File: src/rtl/serializer_tx_sched.sv
// Round-robin scheduler that shares one MSB-first serializer between N_REQ message sources.
// Latency: grant to ack is MSG_SIZE+4 cycles with ena held high and a serializer that raises its flag one cycle after arming.
// Backpressure: req is a level held until ack; ena=0 freezes ARM/RUN, and a stuck or short flag ends in an err pulse.
module serializer_tx_sched #(
  parameter int MSG_SIZE    = 64,
  parameter int N_REQ       = 2,
  parameter int TIMEOUT_CYC = 2*MSG_SIZE+8,
  localparam int GW = (N_REQ > 1) ? $clog2(N_REQ) : 1,
  localparam int CW = $clog2(MSG_SIZE) + 1
) (
  input  logic                      clk,
  input  logic                      rst_n,
  input  logic                      ena,
  input  logic [N_REQ-1:0]          req,
  input  logic [N_REQ*MSG_SIZE-1:0] data_in,
  output logic [N_REQ-1:0]          ack,
  output logic                      err,
  output logic                      busy,
  output logic [GW-1:0]             grant_id,
  output logic [MSG_SIZE-1:0]       ser_data,
  output logic [CW-1:0]             ser_counter,
  output logic                      ser_rst_n,
  input  logic                      ser_flag
);

  // Timer must be able to hold TIMEOUT_CYC; len gets one spare bit and saturates,
  // so a flag stuck high can never wrap back onto MSG_SIZE.
  localparam int TW = $clog2(TIMEOUT_CYC + 1);
  localparam int LW = $clog2(MSG_SIZE + 1) + 1;

  localparam logic [CW-1:0] CNT_FULL = CW'(MSG_SIZE);
  localparam logic [TW-1:0] TMO_LAST = TW'(TIMEOUT_CYC - 1);
  localparam logic [LW-1:0] LEN_FULL = LW'(MSG_SIZE);

  typedef enum logic [2:0] {
    S_IDLE,
    S_REARM,
    S_ARM,
    S_RUN,
    S_ACK,
    S_ABORT
  } state_t;

  state_t         state;
  logic [GW-1:0]  rr_ptr;
  logic [TW-1:0]  timer;
  logic [LW-1:0]  len;

  logic [GW-1:0]  pick;
  logic [GW-1:0]  pick_next;
  logic           pick_vld;

  // Round-robin search: first set req at or after rr_ptr, wrapping modulo N_REQ.
  always_comb begin
    pick     = '0;
    pick_vld = 1'b0;
    for (int i = 0; i < N_REQ; i++) begin
      if (!pick_vld && req[(int'(rr_ptr) + i) % N_REQ]) begin
        pick_vld = 1'b1;
        pick     = GW'((int'(rr_ptr) + i) % N_REQ);
      end
    end
  end

  // Priority pointer moves one past the winner so a continuous requester cannot win twice in a row.
  always_comb begin
    pick_next = '0;
    if (int'(pick) != N_REQ - 1) begin
      pick_next = pick + 1'b1;
    end
  end

  // Message sequencer; every output is registered and updated on entry to the state that owns it.
  always_ff @(posedge clk or negedge rst_n) begin
    if (!rst_n) begin
      state       <= S_IDLE;
      rr_ptr      <= '0;
      timer       <= '0;
      len         <= '0;
      ack         <= '0;
      err         <= 1'b0;
      busy        <= 1'b0;
      grant_id    <= '0;
      ser_data    <= '0;
      ser_counter <= '0;
      ser_rst_n   <= 1'b1;
    end else begin
      ack <= '0;
      err <= 1'b0;
      case (state)
        S_IDLE: begin
          if (ena && pick_vld) begin
            state       <= S_REARM;
            grant_id    <= pick;
            ser_data    <= data_in[int'(pick)*MSG_SIZE +: MSG_SIZE];
            rr_ptr      <= pick_next;
            busy        <= 1'b1;
            ser_rst_n   <= 1'b0;
            ser_counter <= '0;
            timer       <= '0;
            len         <= '0;
          end
        end

        // One-cycle local reset clears the serializer's sticky done before arming it.
        S_REARM: begin
          state       <= S_ARM;
          ser_rst_n   <= 1'b1;
          ser_counter <= CNT_FULL;
        end

        // Armed and waiting for the first valid bit; frozen while ena is low.
        S_ARM: begin
          if (ena) begin
            if (timer == TMO_LAST) begin
              state       <= S_ABORT;
              err         <= 1'b1;
              ser_rst_n   <= 1'b0;
              ser_counter <= '0;
              timer       <= '0;
            end else begin
              timer <= timer + 1'b1;
              if (ser_flag) begin
                state <= S_RUN;
                len   <= LW'(1);
              end
            end
          end
        end

        // Count flag-high cycles; the falling flag ends the message and its length is judged then.
        S_RUN: begin
          if (ena) begin
            if (timer == TMO_LAST) begin
              state       <= S_ABORT;
              err         <= 1'b1;
              ser_rst_n   <= 1'b0;
              ser_counter <= '0;
              timer       <= '0;
            end else if (ser_flag) begin
              timer <= timer + 1'b1;
              if (len != '1) begin
                len <= len + 1'b1;
              end
            end else begin
              state       <= S_ACK;
              ack         <= N_REQ'(1) << grant_id;
              err         <= (len != LEN_FULL);
              ser_counter <= '0;
              timer       <= '0;
            end
          end
        end

        // Ack (and any length error) is visible this cycle; return to arbitration next.
        S_ACK: begin
          state <= S_IDLE;
          busy  <= 1'b0;
        end

        // Err pulse and serializer reset are visible this cycle; no ack is given.
        S_ABORT: begin
          state     <= S_IDLE;
          busy      <= 1'b0;
          ser_rst_n <= 1'b1;
        end

        default: begin
          state <= S_IDLE;
        end
      endcase
    end
  end

endmodule
File: config.mk
export PLATFORM = ihp-sg13g2
export DESIGN_NAME = serializer_tx_sched
export DESIGN_NICKNAME = d
export VERILOG_FILES = /design/src/rtl/serializer_tx_sched.sv
export SDC_FILE = /design/constraint.sdc
export NUM_CORES = 1
export LEC_CHECK = 0
export BUFFER_PORTS_ARGS = -buffer_cell sg13g2_buf_4
export CAP_MARGIN = 15
export CORE_MARGIN = 24
export CORE_UTILIZATION = 50
export DETAILED_ROUTE_END_ITERATION = 16
export PLACE_DENSITY = 0.83
export SLEW_MARGIN = 20
export SYNTH_ARGS = -nofsm -noshare
export SYNTH_HDL_FRONTEND = slang
export SYNTH_SLANG_ARGS = --single-unit
File: constraint.sdc
create_clock -name clk -period 2.47 [get_ports clk]
set_clock_uncertainty 0.05 [all_clocks]
set_input_delay 0.1235 -clock clk [delete_from_list [all_inputs] [get_ports clk]]
set_output_delay 0.1235 -clock clk [all_outputs]
set_load 0.005 [all_outputs]
-- Yosys cells after proc, flatten, opt, wreduce, memory -nomap -nowiden
Index checks and enable logic that the tools add are counted.
- $add $sub $neg: 4
- $lt $le $gt $ge: 2
- eq/ne operators: 21
- shift operators: 2
- muxes and demuxes: 56
- bitwise logic cells: 1
- reduce and logical (&&, ||, !) cells: 18
- operators by type and width (kind ; count):
    $shiftx 128x8->64 ; 1
    $mux 8 ; 13
    $pmux 8 s3 ; 2
    $mux 7 ; 6
    $pmux 7 s4 ; 1
    $mux 3 ; 7
    $mux 1 ; 19
    $ne 2x2->1 const B ; 9
    $add 8x1->8 const B ; 2
    $pmux 3 s4 ; 1
    $reduce_and 9->1 ; 1
    $eq 8x8->1 const B ; 1
    $mux 2 ; 4
    $ne 8x7->1 const B ; 1
    $ne 8x8->1 const B ; 1
    $reduce_and 4->1 ; 2
    $eq 3x2->1 const B ; 2
    $eq 3x3->1 const B ; 2
    $ne 3x3->1 const B ; 2
    $reduce_and 6->1 ; 1
    $reduce_bool 3->1 ; 2
    $reduce_or 2->1 ; 3
    $reduce_and 5->1 ; 1
    $ne 2x1->1 const B ; 2
    other kinds (14) ; 18
- flip-flop bits (word level): 97
- bits of input ports: 134
- output and inout bits: 77

-- Longest topological paths before layout
Gate-level depths: netlist (run 1).
- word-level depth: 10
- mapped depth: 9
- gate-level depth less buffers: 5

-- Worst setup path before layout (run 1)
No wires, ideal clock.
- kind: register to register
- start: reg timer[1]
- end: reg len[6]
- setup time: 0.123 ns
- data arrival time: 0.954 ns
- slack: 1.343 ns
- stages on the path, launching flop included: 9
- path buffers: 3
- period minus slack after synthesis: 1.127 ns
- path through: dfrbpq_1 > buf_8 > and3_2 > nand4_1 > a21o_1 > buf_4 > buf_16 > a21oi_2 > a21oi_1
- cells in the longest elaborated chain, start to end: 3
- RTL lines (item ; RTL line ; RTL):
    from (decl) ; 46 ; logic [TW-1:0] timer;
    from (signal assigned) ; 122 ; timer <= timer + 1'b1;
    from (signal assigned) ; 141 ; timer <= timer + 1'b1;
    $eq 8x8->1 (*) ; 115, 134 ;
    $ne 2x2->1 (no source line) ; n/a ;
    $reduce_and 9->1 (no source line) (*) ; n/a ;
    to (signal assigned) ; 143 ; len <= len + 1'b1;
    to (decl) ; 47 ; logic [LW-1:0] len;
Mark *: on every way between the ends. The rest lies on a longest branch, timed or not.
A chain may end at the register's enable or synchronous reset.

-- Final worst setup path (run 1)
- start: reg rr_ptr
- end: reg ser_data[0]
- cells in the longest elaborated chain, start to end: 8
- RTL lines (item ; RTL line ; RTL):
    from (decl) ; 45 ; logic [GW-1:0] rr_ptr;
    from (signal assigned) ; 96 ; rr_ptr <= pick_next;
    parallel branches: the longest is 8 deep, another holds $add 1x1->1 ; n/a ;
    to (signal assigned) ; 95 ; ser_data <= data_in[int'(pick)*MSG_SIZE +: MSG_SIZE];
    to (decl) ; 20 ; output logic [MSG_SIZE-1:0] ser_data,
Several ways; the timed one is not identified. The select of a mux whose other input is x is not followed.

==> impl_metrics.tcl, run 1 <==
set metrics [dict create \
    outcome "finished, violations left" \
    failed_checks "fanout limit" \
    slowest_delay_ns 0.41 \
    wl_metal2_um 15800 \
    post_cts_resized 0 \
    setup_violations 0 \
    power_frac_seq_pct 51.6 \
    route.metal3.wl_um 11100 \
    yosysMostFrequentCell "a21oi_1" \
    hp-class "in2reg" \
    area_growth_pct 59.3 \
    setup-tns-final_ns 0 \
    grt_max_degree 17 \
    vias_per_cell 6.37 \
    crit_buf_inv 4 \
    std_cell_rows 33 \
    synthTopCellsByCount "a21oi_1 (142), dfrbpq_1 (91), nor2_1 (75), and2_1 (68)" \
    dp.cells 752 \
    layoutNonFillerInstCount 874 \
    antenna_found_initial 0 \
    htreeDepth 4 \
    synth_area_um2 8420 \
    maxSlewViolCount 0 \
    place.gp.congestion 0.616 \
    finalCritPeriodShare_pct 82.2 \
    cellLeakagePower_uw 0.327 \
    max_slew_margin_pct 86.5 \
    port_buffers 204 \
    overflow 0 \
    worst-setup-path-type "reg2reg" \
    worst_path_most_repeated_cell "buf_1" \
    cts_setup_buffers 0 \
    postRouteAntennaNets 0 \
    path_max_fanout 8 \
    power_density_nw_per_um2 449 \
    cts_buffer_depth 2 \
    tritoncts.num_buffers 17 \
    wire_per_inst_um 34.3 \
    die_h_um 178 \
    slowest_stage "dlygate4sd3_1" \
    drive_gt1_share_pct 26.1 \
    worstMarginPinSlew_ns 0.337 \
    crit_chain "nand2b_1 -> and2_1 -> buf_1 -> buf_1 -> buf_1 -> and2_1 -> a21oi_1 -> dlygate4sd3_1 -> a21oi_1" \
    fanout_violations 1 \
    finalHoldViolations 0 \
    p_int_uw 4410 \
    ir_drop_mv 4.32 \
    clock_latency_ns 0.34 \
    ys_ff_latch 91 \
    dpl.hpwl_um 19300 \
    drtIter0Drc 629 \
    synth_top_area_share_pct 52.9 \
    synth_cell_types 32 \
    grt_pass1_vias 5359 \
    ys.flop_type "dfrbpq_1" \
    max_freq_mhz 492 \
    dr_total_vias 5567 \
    dieArea_um2 31600 \
    nets 1005 \
    grt_pass1_wl_um 42300 \
    routed_wl_um 30000 \
    first_pass_iters 5 \
    cp.arrival_ns 2.18 \
    endpoint_kind "register" \
    required_ns 2.62 \
    swShare_pct 26.8 \
    ctsHoldBuffers 95 \
    period_minus_slack_ns 2.03 \
    rrSetupSlack_ns 0.44 \
    synth-seq-area-share_pct 52.9 \
    cts_sinks 91 \
    track_usage_pct 12.5 \
    n_antenna_cell 0 \
    start_kind "register" \
    cp_top_family "buffers and inverters" \
    cts_root_buffer "buf_4" \
    yosysWarnings 1 \
    die_w_um 178 \
    p_switching_uw 1610 \
    path_clk_slew_ns 0.04 \
    avgSynthCellArea_um2 15.9 \
    tapCellCount 0 \
    syn_inst 529 \
    ios 211 \
    synthTopCellsByArea "dfrbpq_1 (53%), a21oi_1 (15%), and2_1 (7.3%)" \
    yosysTopAreaCell "dfrbpq_1" \
    max-cap-violations 0 \
    remaining_drc_errors 0 \
    metal4_length_um 2890 \
    initial_core_util_pct 52.1 \
    power_frac_comb_pct 33.7 \
    top_layer_used "Metal5" \
    core_area_um2 16200 \
    clkPwrFrac_pct 14.7 \
    cts_tree "built" \
    rsz0062_at_grt "no" \
]
==> cell usage in the layout (no fill, tap or decap), drive strengths merged, types with 2 or more instances in the layout <==
cell type / instances
nand2: 16
and4: 3
inv: 13
tielo: 6
dlygate4sd3: 100
and3: 3
o21ai: 22
a21oi: 144
nor4: 4
nor2b: 8
a22oi: 2
buf: 283
a21o: 5
nor3: 7
nor2: 75
nand4: 2
and2: 68
nand2b: 11
dfrbpq: 91
nand3: 6
nand3b: 3
==> registers in the layout, indices dropped and copies added, names as in the netlist <==
signal and cells:
ser_data 64, len 8, timer 8, state 3, ack 2, busy 1, err 1, grant_id 1
rr_ptr 1, ser_counter 1, ser_rst_n 1
==> worst register-to-register path: stages, from the launching register on <==
cell,delay (ns)
dfrbpq_1,0.19
nand2b_1,0.09
and2_1,0.21
buf_1,0.23
buf_1,0.22
buf_1,0.19
and2_1,0.14
a21oi_1,0.05
dlygate4sd3_1,0.41
a21oi_1,0.11
==> per-stage QoR <==
stage	power (µW)	util (%)	hold slack [ns]	setup slack [ns]	area, µm²
3_3_place_gp	4760	70.3	0.223	0.934	11400
5_1_grt	6280	83.0	0.000442	0.312	13400
3_5_place_dp	4830	70.3	0.235	0.819	11400
2_1_floorplan	3780	-	0.171	1.34	8460
4_1_cts	5850	82.5	0.000848	0.598	13300
6_report	6020	83.0	0.00649	0.439	13400
==> final timing paths <==
path	endpoint	startpoint	depth (start not counted)
max in group asynchronous	ser_data[42]$_DFFE_PN0P_	rst_n	5
setup reg to reg	ser_data[0]$_DFFE_PN0P_	rr_ptr$_DFFE_PN0P_	9
setup / recovery	ser_data[0]$_DFFE_PN0P_	rr_ptr$_DFFE_PN0P_	9
hold reg to reg	ack[0]$_DFF_PN0_	grant_id$_DFFE_PN0P_	1
min in group asynchronous	ser_data[4]$_DFFE_PN0P_	rst_n	2
hold / removal	ser_data[39]$_DFFE_PN0P_	data_in[103]	4
==> routing by layer <==
metal | global-route usage (%) | vias up
Metal4 | 1.41 | 12
Metal2 | 34.4 | 2636
Metal3 | 16.4 | 383
Metal5 | 0 | -
Metal1 | - | 2536
==> power groups by stage <==
stage	logic [µW]	registers [µW]	clock network, µW
after floorplan	751	3030	0
after global placement	1680	3080	0
after detailed placement	1740	3090	0
after CTS	1900	3080	871
after global routing	2190	3150	941
final	2030	3110	882
==> cell type report <==
| type | count | area, µm² |
|---|---|---|
| sequential | 91 | 4460 |
| tie | 6 | 43.5 |
| clock buffer | 17 | 392 |
| inverter | 8 | 43.5 |
| timing repair buffer | 366 | 5040 |
| fill | 524 | 2750 |
| multi-input combinational | 381 | 3410 |
| clock inverter | 5 | 27.2 |
==> cell families (layout without fill, tap and decap cells) <==
group / count (synthesis) / in the layout / share of synthesized area (%)
AOI/OAI and AO/OA: 173 / 173 / 19.0
buffers and inverters: 56 / 396 / 6.55
DFF: 91 / 91 / 52.9
other: 1 / 6 / 0.0862
and+or+nand+nor: 208 / 208 / 21.4
No activity file was read; power rests on OpenSTA's default activity.
==> run 2: changes to the inputs <==
- CORE_UTILIZATION: 50 -> 45
- PLACE_DENSITY: 0.83 -> 0.79
- clock period: 2.47 -> 1.8 ns (I/O delays scaled with it)
==> run 2 against run 1 <==
Net effect:
- the flow still finishes with violations (fanout limit)
- via count fell by 1.6%
- register-to-register slack got worse by 0.34 ns
- fmax rose by 19%
- worst setup slack got worse by 0.34 ns
- sequential cell count did not move
- first-iteration DRC count fell by 41%
- critical endpoint is now ser_data[6]$_DFFE_PN0P_
==> impl_metrics.tcl, run 2 (synthesis results as in run 1) <==
set metrics [dict create \
    outcome "finished, violations left" \
    failed_checks "fanout limit" \
    max_freq_mhz 587 \
    cts_setup_buffers 0 \
    remaining_drc_errors 0 \
    swShare_pct 25.6 \
    vias_per_cell 6.00 \
    drtIter0Drc 373 \
    htreeDepth 4 \
    dpl.hpwl_um 19600 \
    rsz0062_at_grt "no" \
    power_frac_comb_pct 34.6 \
    port_buffers 204 \
    largest_register_ffs 64 \
    power_density_nw_per_um2 594 \
    cts_tree "built" \
    area_growth_pct 66.2 \
    tapCellCount 0 \
    wire_per_inst_um 31.7 \
    crit_start "rr_ptr$_DFFE_PN0P_" \
    cp.arrival_ns 1.85 \
    ios 211 \
    required_ns 1.94 \
    cts_sinks 91 \
    core_area_um2 18100 \
    max_slew_margin_pct 87.2 \
    routed_wl_um 28900 \
    grt_pass1_wl_um 43100 \
    nets 1045 \
    overflow 0 \
    drive_gt1_share_pct 26.3 \
    fanout_violations 1 \
    wl_metal2_um 15900 \
    cts_root_buffer "buf_4" \
    dr_total_vias 5480 \
    path_max_fanout 8 \
    start_kind "register" \
    rrSetupSlack_ns 0.1 \
    max-cap-violations 0 \
    period_minus_slack_ns 1.70 \
    power_frac_seq_pct 51.1 \
    die_w_um 185 \
    route.metal3.wl_um 11400 \
    holdWs_ns 0.0180 \
    top_layer_used "Metal5" \
    dieArea_um2 34200 \
    timing.critical_path.to "ser_data[6]$_DFFE_PN0P_" \
    cts_buffer_depth 2 \
    finalHoldViolations 0 \
    maxSlewViolCount 0 \
    hp-class "in2reg" \
    p_int_uw 6190 \
    setup-tns-final_ns 0 \
    p_switching_uw 2130 \
    postRouteAntennaNets 0 \
    place.gp.congestion 0.609 \
    worstMarginPinSlew_ns 0.322 \
    rr_worst_depth 8 \
    setup_violations 0 \
    setup_ws_ns 0.0972 \
    track_usage_pct 11.5 \
    antenna_found_initial 0 \
    place_worst_setup_slack_ns 0.394 \
    power_uw 8320 \
    grt_max_degree 17 \
    clkPwrFrac_pct 14.4 \
    cellLeakagePower_uw 0.417 \
    initial_core_util_pct 46.5 \
    regToRegEndpoint "ser_data[6]$_DFFE_PN0P_" \
    final_cell_mix "buf_4 (207), a21oi_1 (142), dlygate4sd3_1 (127)" \
    ir_drop_mv 47.4 \
    worst-setup-path-type "reg2reg" \
    top_register "ser_data" \
    top_regs "ser_data x64, len x8, timer x8" \
    endpoint_kind "register" \
    tritoncts.num_buffers 17 \
    grt_pass1_vias 5577 \
    path_clk_slew_ns 0.04 \
    clock_latency_ns 0.33 \
    layout_commonest_cell "buf_4" \
    std_cell_rows 35 \
    finalCritPeriodShare_pct 94.6 \
    die_h_um 185 \
    first_pass_iters 5 \
    r2r_start "rr_ptr$_DFFE_PN0P_" \
    metal4_length_um 1550 \
    n_antenna_cell 0 \
]
==> run 2: worst max-delay path: stages (launching register included) <==
cell and delay [ns]:
dfrbpq_1 0.18, nand2b_1 0.08, and2_2 0.17, buf_2 0.17, buf_1 0.19, and2_1 0.13
a21oi_1 0.05, dlygate4sd3_1 0.43, a21oi_1 0.11
==> run 2: cell type report <==
class,instances,area (µm²)
Clock buffer,17,392
Clock inverter,5,27.2
Fill cell,660,4100
Inverter,8,43.5
Multi-Input combinational cell,381,3410
Sequential cell,91,4460
Tie cell,6,43.5
Timing Repair Buffer,406,5620
==> run 2: worst min-delay path by stage <==
stage / from / end / slack [ns] / depth (start not counted)
floorplan: rst_n / ack[0]$_DFF_PN0_ / 0.14 / 0
global placement: grant_id$_DFFE_PN0P_ / ack[0]$_DFF_PN0_ / 0.22 / 1
global route: data_in[73] / ser_data[9]$_DFFE_PN0P_ / 0.001 / 4
CTS: data_in[73] / ser_data[9]$_DFFE_PN0P_ / 0.0002 / 4
finish: data_in[102] / ser_data[38]$_DFFE_PN0P_ / 0.02 / 4
detailed placement: busy$_DFFE_PN0P_ / busy$_DFFE_PN0P_ / 0.24 / 2
==> run 2: power by group through the flow <==
stage | registers [µW] | clock network (µW) | logic [µW]
5_1_grt | 4310 | 1280 | 3110
3_5_place_dp | 4240 | 0 | 2420
2_1_floorplan | 4150 | 0 | 1030
4_1_cts | 4220 | 1190 | 2760
3_3_place_gp | 4220 | 0 | 2340
6_report | 4250 | 1200 | 2870
==> run 2: metrics by stage <==
| stage | area [µm²] | utilization [%] | cells |
|---|---|---|---|
| 6_report | 14000 | 77.3 | 914 |
| 3_5_place_dp | 11500 | 63.5 | 765 |
| 4_1_cts | 14000 | 77.3 | 914 |
| 3_3_place_gp | 11500 | 63.5 | 764 |
| 2_1_floorplan | 8460 | - | 534 |
| 5_1_grt | 14000 | 77.3 | 914 |
==> run 2: layer usage <==
| metal | GRT usage [%] | up-vias |
|---|---|---|
| Metal2 | 31.0 | 2626 |
| Metal5 | 0 | - |
| Metal3 | 15.7 | 235 |
| Metal4 | 0.967 | 6 |
| Metal1 | - | 2613 |
==> run 2: what timing repair did <==
| action | 4_1_cts | 5_1_grt |
|---|---|---|
| endpoints found under the setup margin | 0 | 2 |
| resized for setup | 0 | 1 |
| hold endpoints to repair | 74 | 0 |
| hold buffers | 127 | 0 |
==> run 3: changes to the inputs <==
- SETUP_SLACK_MARGIN: not set -> 0.5
==> run 3 against run 2 <==
Net effect:
- the flow still finishes with violations (fanout limit)
- fmax is 34% higher
- utilization is 1.1 points higher
- count of clock-buffer cells in the layout stayed put
- routed wire length is 7.8% higher
- worst setup slack better by 0.43 ns
- power is 0.20% lower
- sequential share of layout area is 0.41 points lower
- die area stayed put
- first-iteration DRC count is 26% higher
- combinational power is 1% lower
- clock power hardly changed
==> impl_metrics.tcl, run 3 (synthesis results as in run 1) <==
set metrics [dict create \
    power_frac_comb_pct 34.1 \
    cts_buffer_depth 2 \
    final_cell_mix "buf_4 (214), a21oi_1 (141), dlygate4sd3_1 (127)" \
    grt_max_degree 17 \
    required_ns 1.95 \
    rrSetupSlack_ns 0.53 \
    track_usage_pct 12.2 \
    p_int_uw 6080 \
    p_switching_uw 2220 \
    die_w_um 185 \
    rsz0062_at_grt "yes" \
    layout_commonest_cell "buf_4" \
    cts_tree "built" \
    tritoncts.num_buffers 17 \
    core_area_um2 18100 \
    area_growth_pct 68.4 \
    postRouteAntennaNets 0 \
    grt_pass1_wl_um 45400 \
    worst-setup-path-type "reg2reg" \
    place_area_um2 11500 \
    power_frac_seq_pct 51.5 \
    dieArea_um2 34200 \
    maxSlewViolCount 0 \
    max_freq_mhz 788 \
    std_cell_rows 35 \
    place.gp.congestion 0.609 \
    first_pass_iters 4 \
    routed_wl_um 31200 \
    top_regs "ser_data x64, len x8, timer x8" \
    worstMarginPinSlew_ns 0.313 \
    outcome "finished, violations left" \
    path_max_fanout 8 \
    drive_gt1_share_pct 28.2 \
    start_kind "register" \
    max_slew_margin_pct 87.5 \
    dr_total_vias 5740 \
    holdWs_ns 0.0150 \
    finalCritPeriodShare_pct 70.5 \
    ir_drop_mv 10.1 \
    failed_checks "fanout limit" \
    cellLeakagePower_uw 0.413 \
    hp-class "in2reg" \
    drtIter0Drc 469 \
    tapCellCount 0 \
    wire_per_inst_um 33.7 \
    power_density_nw_per_um2 585 \
    cts_sinks 91 \
    period_minus_slack_ns 1.27 \
    initial_core_util_pct 46.5 \
    dpl.hpwl_um 19600 \
    cp.arrival_ns 1.42 \
    final_cell_area_um2 14200 \
    antenna_found_initial 0 \
    path_clk_slew_ns 0.04 \
    n_antenna_cell 0 \
    htreeDepth 4 \
    grt_pass1_vias 5633 \
    max-cap-violations 0 \
    setup_violations 0 \
    remaining_drc_errors 0 \
    port_buffers 204 \
    top_register "ser_data" \
    nets 1056 \
    fanout_violations 1 \
    ios 211 \
    cts_root_buffer "buf_4" \
    nFillCells 631 \
    finalHoldViolations 0 \
    endpoint_kind "register" \
    setup-tns-final_ns 0 \
    clkPwrFrac_pct 14.5 \
    vias_per_cell 6.21 \
    clock_latency_ns 0.34 \
    die_h_um 185 \
    largest_register_ffs 64 \
    overflow 0 \
    swShare_pct 26.7 \
]
-- run 3: cell count changes in the layout (fill, tap and decap cells not counted) --
cell,before,now
a21o_2,0,1
dfrbpq_2,0,1
buf_1,64,58
buf_8,17,19
nand2_1,16,15
buf_4,207,214
nand2_2,0,1
dfrbpq_1,91,90
a21oi_1,142,141
a21o_1,5,4
a21oi_2,2,3
buf_2,8,16
-- run 3: through the flow --
stage,utilization (%),instances,worst slack [ns],total power [µW]
finish,78.4,925,0.531,8300
global route,78.4,925,0.478,8660
CTS,77.4,916,0.502,8020
detailed placement,63.5,765,0.394,6660
global placement,63.5,764,0.488,6560
floorplan,-,534,0.673,5180
-- run 3: power groups by stage --
stage               Clock (µW)  Combinational, µW  Sequential, µW
floorplan                    0               1030            4150
global placement             0               2340            4220
detailed placement           0               2420            4240
CTS                       1190               2610            4230
global route              1280               3050            4330
finish                    1200               2830            4270
-- run 3: routing by layer --
layer / routed length (µm) / vias up / track usage [%] / share of wire (%)
Metal1: - / 2635 / - / -
Metal5: 0 / - / 0 / 0
Metal3: 12200 / 343 / 16.5 / 39
Metal4: 2860 / 0 / 1.93 / 9.2
Metal2: 16100 / 2762 / 32.5 / 52
-- run 3: layout make-up --
class | count | area [µm²] | share of cell area [%]
tie | 6 | 43.5 | 0.307
clock buffer | 17 | 392 | 2.76
sequential | 91 | 4460 | 31.4
clock inverter | 5 | 27.2 | 0.192
inverter | 8 | 43.5 | 0.307
multi-input combinational | 381 | 3420 | 24.1
timing repair buffer | 417 | 5800 | 40.9
-- run 3: critical path, stage by stage (launching register included) --
cell	delay, ns
dfrbpq_1	0.19
nand2b_1	0.09
and2_2	0.18
buf_2	0.18
buf_2	0.16
and2_1	0.11
a21oi_1	0.05
a21oi_1	0.13
-- run 3: worst paths after layout --
| path | start | to | cells after the start |
|---|---|---|---|
| min | data_in[73] | ser_data[9]$_DFFE_PN0P_ | 4 |
| max | rr_ptr$_DFFE_PN0P_ | ser_data[8]$_DFFE_PN0P_ | 7 |
| max in group asynchronous | rst_n | ser_data[47]$_DFFE_PN0P_ | 5 |
| min in group asynchronous | rst_n | ser_data[14]$_DFFE_PN0P_ | 2 |
| max reg2reg | rr_ptr$_DFFE_PN0P_ | ser_data[8]$_DFFE_PN0P_ | 7 |
| min reg2reg | grant_id$_DFFE_PN0P_ | ack[0]$_DFF_PN0_ | 1 |
-- run 3: what timing repair did --
action | in CTS | in global routing
setup endpoints to repair | 41 | 61
endpoints found under the hold margin | 74 | 1
pin swaps | 1 | 4
hold buffers | 126 | 1
setup buffers | 3 | 8
gates resized for setup | 5 | 26
